<file path="src/rtl/calc_add_sequencer.sv">
// Operand-SRAM walker that feeds word pairs through a ripple-carry adder and writes sums back.
// Optional sticky carry flag output enabled by defining CALC_SEQ_CARRY_FLAG_EN.

package calculator_pkg;
    localparam int DATA_W = 32;
endpackage

module adder32
    import calculator_pkg::*;
(
    input  logic [DATA_W-1:0] a_i,
    input  logic [DATA_W-1:0] b_i,
    output logic [DATA_W-1:0] sum_o
);
    // The chain stops at bit DATA_W-1; the carry-out is never needed downstream.
    logic [DATA_W-1:0] c;

    assign c[0] = 1'b0;

    for (genvar i = 0; i < DATA_W; i++) begin : g_bit
        assign sum_o[i] = a_i[i] ^ b_i[i] ^ c[i];
        if (i < DATA_W - 1) begin : g_carry
            assign c[i+1] = (a_i[i] & b_i[i]) | (c[i] & (a_i[i] ^ b_i[i]));
        end
    end
endmodule

module calc_add_sequencer
    import calculator_pkg::*;
#(
    parameter int ADDR_W = 8
) (
    input  logic              clk_i,
    input  logic              rst_i,
    input  logic              start_i,
    input  logic [ADDR_W-1:0] read_start_addr_i,
    input  logic [ADDR_W-1:0] read_end_addr_i,
    input  logic [ADDR_W-1:0] write_start_addr_i,
    output logic              busy_o,
    output logic              done_o,
    output logic              mem_req_o,
    output logic              mem_we_o,
    output logic [ADDR_W-1:0] mem_addr_o,
    output logic [DATA_W-1:0] mem_wdata_o,
    input  logic [DATA_W-1:0] mem_rdata_i
`ifdef CALC_SEQ_CARRY_FLAG_EN
    ,
    output logic              carry_o
`endif
);
    typedef enum logic [2:0] {
        S_IDLE  = 3'd0,
        S_RD_A  = 3'd1,
        S_RD_B  = 3'd2,
        S_ADD   = 3'd3,
        S_WRITE = 3'd4,
        S_DONE  = 3'd5
    } state_t;

    localparam logic [ADDR_W:0]   RD_ONE = {{ADDR_W{1'b0}}, 1'b1};
    localparam logic [ADDR_W:0]   RD_TWO = {{(ADDR_W-1){1'b0}}, 2'b10};
    localparam logic [ADDR_W-1:0] WR_ONE = {{(ADDR_W-1){1'b0}}, 1'b1};

    state_t            state_q;
    state_t            state_d;
    // Extra MSB on the read pointer keeps the end comparison from wrapping.
    logic [ADDR_W:0]   rd_ptr;
    logic [ADDR_W-1:0] wr_ptr;
    logic [ADDR_W:0]   end_q;
    logic [DATA_W-1:0] a_q;
    logic [DATA_W-1:0] b_q;
    logic              busy_q;
    logic [DATA_W-1:0] sum;
    logic [ADDR_W:0]   rd_plus1;
    logic [ADDR_W:0]   rd_plus2;
    logic              has_b;
    logic              accept;
    logic              empty_range;

    assign rd_plus1    = rd_ptr + RD_ONE;
    assign rd_plus2    = rd_ptr + RD_TWO;
    assign has_b       = (rd_plus1 <= end_q);
    assign accept      = (state_q == S_IDLE) && start_i;
    assign empty_range = (read_end_addr_i < read_start_addr_i);

    adder32 u_adder (
        .a_i   (a_q),
        .b_i   (b_q),
        .sum_o (sum)
    );

    always_ff @(posedge clk_i or posedge rst_i) begin
        if (rst_i) begin
            state_q <= S_IDLE;
        end else begin
            state_q <= state_d;
        end
    end

    always_comb begin
        state_d = state_q;
        case (state_q)
            S_IDLE: begin
                if (start_i) begin
                    state_d = empty_range ? S_DONE : S_RD_A;
                end
            end
            S_RD_A:  state_d = S_RD_B;
            S_RD_B:  state_d = S_ADD;
            S_ADD:   state_d = S_WRITE;
            S_WRITE: state_d = (rd_plus2 > end_q) ? S_DONE : S_RD_A;
            S_DONE:  state_d = S_IDLE;
            default: state_d = S_IDLE;
        endcase
    end

    always_comb begin
        mem_req_o   = 1'b0;
        mem_we_o    = 1'b0;
        mem_addr_o  = '0;
        mem_wdata_o = '0;
        done_o      = 1'b0;
        case (state_q)
            S_RD_A: begin
                mem_req_o  = 1'b1;
                mem_addr_o = rd_ptr[ADDR_W-1:0];
            end
            S_RD_B: begin
                // Odd-length tail: no B operand exists, so no read is issued.
                if (has_b) begin
                    mem_req_o  = 1'b1;
                    mem_addr_o = rd_plus1[ADDR_W-1:0];
                end
            end
            S_WRITE: begin
                mem_req_o   = 1'b1;
                mem_we_o    = 1'b1;
                mem_addr_o  = wr_ptr;
                mem_wdata_o = sum;
            end
            S_DONE: begin
                done_o = 1'b1;
            end
            default: begin
            end
        endcase
    end

    assign busy_o = busy_q;

    always_ff @(posedge clk_i or posedge rst_i) begin
        if (rst_i) begin
            rd_ptr <= '0;
            wr_ptr <= '0;
            end_q  <= '0;
            a_q    <= '0;
            b_q    <= '0;
            busy_q <= 1'b0;
        end else begin
            busy_q <= (state_d == S_RD_A) || (state_d == S_RD_B) ||
                      (state_d == S_ADD)  || (state_d == S_WRITE);
            case (state_q)
                S_IDLE: begin
                    if (start_i) begin
                        rd_ptr <= {1'b0, read_start_addr_i};
                        wr_ptr <= write_start_addr_i;
                        end_q  <= {1'b0, read_end_addr_i};
                    end
                end
                S_RD_B: begin
                    a_q <= mem_rdata_i;
                end
                S_ADD: begin
                    b_q <= has_b ? mem_rdata_i : '0;
                end
                S_WRITE: begin
                    rd_ptr <= rd_plus2;
                    wr_ptr <= wr_ptr + WR_ONE;
                end
                default: begin
                end
            endcase
        end
    end

`ifdef CALC_SEQ_CARRY_FLAG_EN
    logic carry_q;

    // A wrapped sum is always smaller than either operand, so sum < a_q flags carry-out.
    always_ff @(posedge clk_i or posedge rst_i) begin
        if (rst_i) begin
            carry_q <= 1'b0;
        end else if (accept) begin
            carry_q <= 1'b0;
        end else if ((state_q == S_WRITE) && (sum < a_q)) begin
            carry_q <= 1'b1;
        end
    end

    assign carry_o = carry_q;
`else
    logic unused_accept;
    assign unused_accept = accept;
`endif
endmodule

</file>
<file path="config.mk">
export PLATFORM = ihp-sg13g2
export DESIGN_NAME = calc_add_sequencer
export DESIGN_NICKNAME = d
export VERILOG_FILES = /design/src/rtl/calc_add_sequencer.sv
export SDC_FILE = /design/constraint.sdc
export NUM_CORES = 1
export LEC_CHECK = 0
export BUFFER_PORTS_ARGS = -buffer_cell sg13g2_buf_2
export CAP_MARGIN = 10
export CELL_PAD_IN_SITES_DETAIL_PLACEMENT = 0
export CELL_PAD_IN_SITES_GLOBAL_PLACEMENT = 2
export CORE_UTILIZATION = 34
export CTS_CLUSTER_SIZE = 5
export DETAILED_ROUTE_END_ITERATION = 10
export HOLD_SLACK_MARGIN = 0.08
export PLACE_DENSITY_LB_ADDON = 0.12
export SYNTH_ARGS = -nofsm -noshare
export SYNTH_HDL_FRONTEND = slang
export SYNTH_SLANG_ARGS = --single-unit
</file>
<file path="constraint.sdc">
create_clock -name clk_i -period 2 [get_ports clk_i]
set_clock_uncertainty 0.2 [all_clocks]
set_input_delay 0.1 -clock clk_i [delete_from_list [all_inputs] [get_ports clk_i]]
set_output_delay 0.1 -clock clk_i [all_outputs]
set_load 0.005 [all_outputs]
</file>
==> results.cfg, run 1 <==
[run_status]
status = complete, but fails checks
violations = fanout limit, setup timing

[timing]
setup-tns-final_ns = -7.89
rsz0062_at_grt = true
maxSlewViolCount = 0
slew_headroom = 0.887
fin_crit_sh = 1.23
fin_crit_ns = 2.45
finalHoldViolations = 0
finalWorstSetupSlack_ns = -0.454
whs_ns = 0.109
timing.fmax_ghz = 0.407
setup-violations-final = 52
drv_fanout = 1
worstMarginPinSlew_ns = 0.283

[yosys]
ys_ff_latch = 93
syn_inst = 862
synth_largest_area_cell = dfrbpq_1
yosys.area.top_type_share = 0.375
synth-warning-count = 1
yosys.cell_count.top_type = nand2_1
yosys-top-cells-count = 116 x nand2_1, 107 x o21ai_1, 93 x dfrbpq_1
netlist-cell-type-count = 35
yosys-top-cells-area = dfrbpq_1 37%, o21ai_1 8.0%, nand2_1 6.9%
synth_area_sq_um = 12200
syn_area_per_cell_sq_um = 14.1
ys_seq_area_frac = 0.375
syn_nets = 921
synth_ff_type = dfrbpq_1

[job]
cap_violations = 0

[clocking]
cts-buffers-inserted = 17
clkTransAtPathRegs_ns = 0.03
clock_sinks = 93
clk_path_buf_depth = 2
clock_latency_ns = 0.30
root_buffer = buf_8
cts_max_level = 4
cts_tree = done

[drt]
drt_iter0_markers = 303
totalWireLength_um = 30000
ant_nets = 0
wl_per_cell_um = 25.0
vias = 6826
vias_per_cell = 5.70
route.detailed.drc = 0
firstDrtPassIters = 4

[floorplanning]
io_pins = 103
coreArea_sq_um = 34900
die_h_um = 224
n_tap_cell = 0
die_w_um = 224
start_util = 0.348
dieArea_sq_um = 50200
rows = 49

[pwr]
irDropWorstVdd_mv = 16.7
leakagePower_nw = 1270
p_per_area_nw_per_um2 = 793
total_power_w = 0.0130

[worst_setup_path]
crit_type = flip-flop to primary output
crit_path_max_incr_delay_ns = 0.23
cp_data_arrival_time_ns = 2.15
regToRegStartpoint = rd_ptr[0]
critPathLaunchType = flip-flop
critPathLaunch = a_q[20]
worstSetupEndpointType = primary output
crit_top_cell = buf_2
cp_max_fo = 5
cp_data_required_time_ns = 1.70
path_cells = buf_1 -> xor2_1 -> and2_1 -> o21ai_1 -> a221oi_1 -> buf_2 -> and3_1 -> a21oi_2 -> and4_2 -> nor4_2 -> mux2_1 -> nor2_2 -> buf_2
cp_slowest_cell = a221oi_1

[layout]
n_antenna_cell = 0
drive_above_1_share = 0.190
syn_to_final_growth_pct = 34.4
final_nets = 1255
design_area_sq_um = 16300

[global_route]
grt_first_pass_wirelength_um = 47000
grt_max_degree = 17
grt_overflow = 0
grt_antenna_before_repair = 0
grt_usage = 0.0796
grt_pass1_vias = 7193

[placement]
port-buffer-count = 102
place_hpwl_um = 23200
placed_area_sq_um = 13800
dp_slack_ns = -0.197
gp_congestion = 0.512

[min_path]
hold_path.class = flip-flop to flip-flop
hp-start = b_q[31]
## path summary, 6_finish.rpt
path                                   end  slack (ns)  cells past startpoint
max                        mem_wdata_o[31]       -0.45                     13
min reg2reg                        b_q[31]        0.11                      2
max reg2reg                        b_q[28]       -0.03                     15
min                                b_q[31]        0.11                      2
min in group asynchronous        rd_ptr[1]        0.27                      3
max in group asynchronous          a_q[29]        0.76                      5
## layer usage
layer	global-route usage	wire length (um)	share of wire	up-vias
Metal4	0.000260	405	0.014	0
Metal5	0	0	0	-
Metal3	0.129	13700	0.46	86
Metal1	-	-	-	3664
Metal2	0.196	15800	0.53	3076
## placed cells by master (no fill, tap or decap), types with 8 or more instances in the layout
cell           count
a21o_1            12
xnor2_1           44
dlygate4sd3_1     62
o21ai_1          107
a221oi_1          11
nor2_1            65
nand3_1           29
buf_16            20
dfrbpq_1          78
a21oi_2           14
inv_1             36
xor2_1            22
and3_1             8
nand2_1          110
buf_1            183
a22oi_1           25
buf_2            129
nor3_1            15
nand2b_1          16
a21oi_1           41
nor2b_1           11
mux2_1            40
and2_1            17
buf_8             10
dfrbpq_2          15
nor3_2             9
or2_1             15
## through the flow
| step | instances | util |
|---|---|---|
| final | 1197 | 0.468 |
| after CTS | 1186 | 0.457 |
| after detailed placement | 1074 | 0.395 |
| after global routing | 1197 | 0.468 |
| after floorplan | 862 | - |
| after global placement | 1074 | 0.395 |
## state kept, by name, summed over array words and instances, names as in the netlist
name     cells
state_q      3
a_q         32
busy_o       1
b_q         32
wr_ptr       8
rd_ptr       9
end_q        8
## cells by family (layout without fill, tap and decap cells)
logic type | Yosys count | after routing | share of synthesized area
AO/OA/AOI/OAI | 210 | 210 | 0.170
multiplexers | 40 | 40 | 0.0597
flip-flops | 93 | 93 | 0.375
buffers and inverters | 111 | 446 | 0.0773
XOR/XNOR | 66 | 66 | 0.0788
AND/OR/NAND/NOR | 342 | 342 | 0.239
## worst max-delay path, delay by kind of cell, from the launching register on
kind / cells / cell delay, ns
buf+inv: 3 / 0.32
xor+xnor: 1 / 0.12
mux: 1 / 0.22
compound gates: 3 / 0.37
flops: 1 / 0.20
simple gates: 5 / 0.63
## cell type report
cell class                 instances  area [sq um]
fill                            2143         18600
multi-input combinational        658          6840
inverter                          35           194
sequential                        93          4580
clock buffer                      17           749
timing repair buffer             391          3960
clock inverter                     3          16.3
## what timing repair did
item / in CTS / in global routing
gates resized for setup: 42 / 48
endpoints found under the hold margin: 102 / 0
endpoints found under the setup margin: 59 / 73
setup buffers: 41 / 25
pin swaps: 46 / 66
hold buffers: 62 / 0
gates cloned: 0 / 0
## report_power, final
group | switching [W] | internal (W)
logic | 0.00328 | 0.00355
registers | 0.000552 | 0.00377
clock network | 0.000604 | 0.00120
(Power assumes the default switching activity.)
==> run 2, diff against run 1 <==
- ABC_AREA: not set -> 1
- CORE_UTILIZATION: 34 -> 33
==> run 2 against run 1 <==
  * The flow still finishes with violations (fanout limit, setup timing)
  * Flip-flop and latch count is the same
  * Power down 17%
  * Final area down 7.0%
  * Count of clock-buffer cells in the layout up 12
  * Via count down 13%
  * Worst hold slack lost 0.047 ns
  * Largest cell class unchanged
  * Highest routed layer is now Metal5
==> results.cfg, run 2 <==
[yosys]
synth_largest_area_cell = dfrbpq_1
syn_inst = 694
syn_area_per_cell_sq_um = 14.5
ys_seq_area_frac = 0.451
yosys.cell_count.top_type = dfrbpq_1
synth_ff_type = dfrbpq_1
synth-warning-count = 1
synth_area_sq_um = 10100
yosys.area.top_type_share = 0.451
syn_nets = 753
yosys-top-cells-area = dfrbpq_1 45%, o21ai_1 7.1%, nand2_2 6.3%
yosys-top-cells-count = 93 x dfrbpq_1, 87 x inv_1, 86 x nand2_1
netlist-cell-type-count = 26
ys_ff_latch = 93

[drt]
drt_iter0_markers = 220
vias_per_cell = 5.18
route.detailed.drc = 0
totalWireLength_um = 25100
vias = 5912
ant_nets = 0
wl_per_cell_um = 22.0
firstDrtPassIters = 4

[worst_setup_path]
cp_max_fo = 3
worstSetupEndpointType = primary output
crit_top_cell = buf_1
crit_path_max_incr_delay_ns = 0.19
crit_type = flip-flop to primary output
critPathLaunchType = flip-flop
cp_data_required_time_ns = 1.70
cp_data_arrival_time_ns = 3.77
cp_slowest_cell = dfrbpq_2

[global_route]
grt_usage = 0.0790
globalRoutemetal4Util = 0.00858
grt_antenna_before_repair = 0
use_metal2 = 0.202
grt_pass1_vias = 6558
grt_max_degree = 17
top_usage_layer = Metal2
grt_overflow = 0
grt_first_pass_wirelength_um = 41000
use_metal3 = 0.116

[placement]
place_hpwl_um = 17900
gp_congestion = 0.508
port-buffer-count = 102

[timing]
setup-violations-final = 32
finalWorstSetupSlack_ns = -2.07
drv_fanout = 1
rsz0062_at_grt = true
finalHoldViolations = 0
fin_crit_sh = 2.03
whs_ns = 0.0620
timing.fmax_ghz = 0.246
slew_headroom = 0.801
fin_crit_ns = 4.07
maxSlewViolCount = 0
worstMarginPinSlew_ns = 0.498

[layout]
top_regs = a_q x32, b_q x32, rd_ptr x9
fin_util = 0.513
syn_to_final_growth_pct = 50.5
fillCellCount = 1783
multi_input_area_sq_um = 4990
final_cell_mix = 261 x buf_1, 120 x buf_2, 87 x dfrbpq_1
final_common_cell = buf_1
regArea_sq_um = 4570
n_antenna_cell = 0
final_nets = 1188
drive_above_1_share = 0.227

[floorplanning]
die_h_um = 210
die_w_um = 210
dieArea_sq_um = 44100
rows = 45
io_pins = 103
start_util = 0.341
n_tap_cell = 0
coreArea_sq_um = 29600

[pwr]
switchingPower_w = 0.00334
clkPwrFrac = 0.173
total_power_w = 0.0108
p_int_w = 0.00745
combPwrFrac = 0.463
irDropWorstVdd_mv = 12.9
leakagePower_nw = 1000
p_seq_frac = 0.364
sw_frac_of_total = 0.310
p_per_area_nw_per_um2 = 710

[clocking]
clkTransAtPathRegs_ns = 0.03
clock_sinks = 93
clk_path_buf_depth = 2
cts-buffers-inserted = 17
cts_tree = done
root_buffer = buf_8
clock_latency_ns = 0.30
cts_max_level = 4

[min_path]
hold_path.class = input port to flip-flop

[run_status]
violations = fanout limit, setup timing
status = complete, but fails checks

[job]
cap_violations = 0
## run 2: cell count changes after synthesis, sizes merged, moves of 21 or more
cell / previous run / this run
o21ai: 107 / 79
buf: 76 / 29
nor2b: 11 / 32
inv: 35 / 87
xnor2: 44 / 9
nand2: 116 / 144
nor2: 71 / 41
a21oi: 55 / 18
## run 2: through the flow
stage / setup slack, ns / cell area, sq um / cells / setup TNS, ns
6_report: -2.07 / 15200 / 1142 / -29.66
5_1_grt: -2.51 / 15200 / 1142 / -40.44
4_1_cts: -2.04 / 15300 / 1196 / -32.14
3_5_place_dp: -1.75 / 12100 / 940 / -19.26
3_3_place_gp: -1.65 / 12100 / 940 / -17.83
2_1_floorplan: -1.36 / 10100 / 694 / -11.26
## run 2: metal layers
metal	part of all wire	wire, um	up-vias
Metal1	-	-	3222
Metal4	0.033	840	2
Metal5	0.00016	4	-
Metal3	0.41	10200	123
Metal2	0.56	14000	2565
## run 2: worst max-delay path, delay by kind of cell (launching register included)
| family | cells | cell delay (ns) |
|---|---|---|
| AOI/OAI and AO/OA | 1 | 0.15 |
| DFF | 1 | 0.19 |
| buffers and inverters | 34 | 2.29 |
| and+or+nand+nor | 15 | 0.80 |
## run 2: kinds of logic after synthesis
kind of cell / count (synthesis) / synth area share
AND/OR/NAND/NOR: 288 / 0.248
XOR/XNOR: 39 / 0.0561
multiplexers: 25 / 0.0451
AO/OA/AOI/OAI: 133 / 0.131
flip-flops: 93 / 0.451
buffers and inverters: 116 / 0.0685
## run 2: area by class of cell
cell class | instances | area share
Multi-Input combinational cell | 485 | 0.329
Sequential cell | 93 | 0.301
Timing Repair Buffer | 445 | 0.281
Clock buffer | 29 | 0.0551
Inverter | 87 | 0.0333
Clock inverter | 3 | 0.00108
## run 2: power groups by stage
stage / clock network, W / registers (W) / logic [W]
after floorplan: 0 / 0.00388 / 0.00233
after global placement: 0 / 0.00392 / 0.00377
after detailed placement: 0 / 0.00394 / 0.00383
after CTS: 0.00190 / 0.00393 / 0.00472
after global routing: 0.00197 / 0.00400 / 0.00558
final: 0.00186 / 0.00393 / 0.00500
## run 2: path summary, 6_finish.rpt
path	from	end	slack (ns)	depth (start not counted)
max	a_q[1]	mem_wdata_o[8]	-2.07	50
min	start_i	rd_ptr[2]	0.06	6
max reg2reg	rd_ptr[1]	b_q[5]	0.08	17
min reg2reg	wr_ptr[7]	wr_ptr[7]	0.11	2
max in group asynchronous	rst_i	b_q[19]	0.75	6
min in group asynchronous	rst_i	b_q[9]	0.37	4
## run 2: what timing repair did
item | in CTS | in global routing
gates resized for setup | 37 | 48
hold buffers | 61 | 0
setup endpoints to repair | 60 | 69
pin swaps | 9 | 17
setup buffers | 166 | 27
hold endpoints to repair | 119 | 0
==> run 3, diff against run 2 <==
- REMOVE_ABC_BUFFERS: not set -> 1
==> run 3 against run 2 <==
  * The flow still finishes with violations (fanout limit, setup timing)
  * Global-route usage down 0.79 points
  * Core utilization is 1.8 points lower
  * Via count is 5.5% lower
  * Setup slack got worse by 0.080 ns
  * Non-clock buffer count down 45
  * Register-to-register slack gained 0.05 ns
  * Largest cell class unchanged
  * Flip-flop and latch count unchanged
  * Critical path depth increased by 4
  * Die area stayed put
  * First-iteration DRC count increased by 27%
==> results.cfg, run 3 (synthesis gave the netlist of run 2 again) <==
[global_route]
grt_pass1_vias = 5893
grt_overflow = 0
grt_usage = 0.0711
grt_first_pass_wirelength_um = 36600
grt_antenna_before_repair = 0
grt_max_degree = 17

[placement]
place_hpwl_um = 17900
port-buffer-count = 102
gp_congestion = 0.498
placed_area_sq_um = 12100
place_inst = 948

[run_status]
status = complete, but fails checks
violations = fanout limit, setup timing

[worst_setup_path]
cp_max_fo = 2
cp_data_arrival_time_ns = 3.85
r2r_end = b_q[2]
regToRegStartpoint = rd_ptr[1]
crit_path_max_incr_delay_ns = 0.19
crit_top_cell = buf_1
crit_type = flip-flop to primary output
worstSetupEndpointType = primary output
critPathLaunchType = flip-flop
r2r_setup_slack_ns = 0.13
worst_r2r_path_depth = 16
cp_slowest_cell = dfrbpq_2
cp_data_required_time_ns = 1.70

[floorplanning]
io_pins = 103
die_w_um = 210
n_tap_cell = 0
start_util = 0.341
die_h_um = 210
coreArea_sq_um = 29600
rows = 45
dieArea_sq_um = 44100

[drt]
ant_nets = 0
route.detailed.drc = 0
top_layer_used = Metal4
totalWireLength_um = 23500
drt_iter0_markers = 279
metal2_length_um = 13000
vias = 5588
vias_per_cell = 5.15
wl_per_cell_um = 21.7
routed-wl-metal3_um = 10200
firstDrtPassIters = 4
wl_metal4_um = 295

[min_path]
hp-start = start_i
hold_path.class = input port to flip-flop
holdPathEnd = rd_ptr[8]
min_path_cells = 6

[timing]
rsz0062_at_grt = true
drv_fanout = 1
worstMarginPinSlew_ns = 0.315
timing.fmax_ghz = 0.241
setup-violations-final = 32
maxSlewViolCount = 0
fin_crit_ns = 4.15
fin_crit_sh = 2.07
finalWorstSetupSlack_ns = -2.15
slew_headroom = 0.874
whs_ns = 0.0963
finalHoldViolations = 0

[job]
cap_violations = 0

[pwr]
p_per_area_nw_per_um2 = 704
leakagePower_nw = 1040
irDropWorstVdd_mv = 37.1

[clocking]
cts_max_level = 4
root_buffer = buf_8
clock_latency_ns = 0.30
cts_tree = done
clkTransAtPathRegs_ns = 0.03
cts-buffers-inserted = 17
clock_sinks = 93
clk_path_buf_depth = 2

[layout]
final_common_cell = buf_1
n_antenna_cell = 0
syn_to_final_growth_pct = 45.1
drive_above_1_share = 0.218
instances_no_fill = 1085
final_nets = 1143
final_cell_mix = 221 x buf_1, 111 x buf_2, 87 x dfrbpq_1
design_area_sq_um = 14600
top_regs = a_q x32, b_q x32, rd_ptr x9
## run 3: cell types whose count changed in the layout (fill, tap and decap cells not counted), sizes merged
cell / before / now
dlygate4sd3: 61 / 59
buf: 413 / 358
## run 3: power by group
part,switching [W],internal (W)
clock,0.000572,0.00120
sequential,0.000339,0.00358
combinational,0.00225,0.00236
total,0.00316,0.00714
## run 3: stage by stage
stage / util / worst slack, ns / total power, W / setup TNS (ns)
global route: 0.494 / -2.56 / 0.0110 / -37.77
finish: 0.494 / -2.15 / 0.0103 / -27.75
CTS: 0.478 / -2.09 / 0.00993 / -26.84
floorplan: - / -1.38 / 0.00619 / -52.28
detailed placement: 0.409 / -1.76 / 0.00773 / -19.77
global placement: 0.409 / -1.67 / 0.00767 / -18.94
## run 3: worst max-delay path, delay by kind of cell (launching register included)
family,cells,cell delay (ns)
buffers and inverters,30,1.99
and+or+nand+nor,23,1.19
AOI/OAI and AO/OA,1,0.17
DFF,1,0.19
## run 3: routing by layer
metal   vias to the layer above  track usage
Metal1                     3115            -
Metal2                     2428        0.174
Metal3                       45        0.116
Metal5                        -            0
Metal4                        0            0
## run 3: cell type report
| class | count | area (sq um) |
|---|---|---|
| flip-flops and latches | 93 | 4570 |
| repair buffers | 400 | 3830 |
| fillers | 1793 | 15000 |
| inverters | 87 | 512 |
| clock inverters | 3 | 16.3 |
| multi-input cells | 485 | 4970 |
| clock buffers | 17 | 749 |
## run 3: worst max path at each step
stage / start / end / slack, ns / cells after the start
2_1_floorplan: a_q[0] / mem_wdata_o[31] / -1.38 / 62
3_3_place_gp: a_q[0] / mem_wdata_o[31] / -1.67 / 63
3_5_place_dp: a_q[0] / mem_wdata_o[31] / -1.76 / 63
4_1_cts: b_q[0] / mem_wdata_o[31] / -2.09 / 63
5_1_grt: b_q[1] / mem_wdata_o[12] / -2.56 / 54
6_report: a_q[0] / mem_wdata_o[12] / -2.15 / 54
## run 3: timing repair
item | CTS | global route
hold endpoints to repair | 93 | 0
setup buffers | 22 | 51
gates resized for setup | 36 | 31
pin swaps | 11 | 14
hold buffers | 59 | 0
setup endpoints to repair | 59 | 69
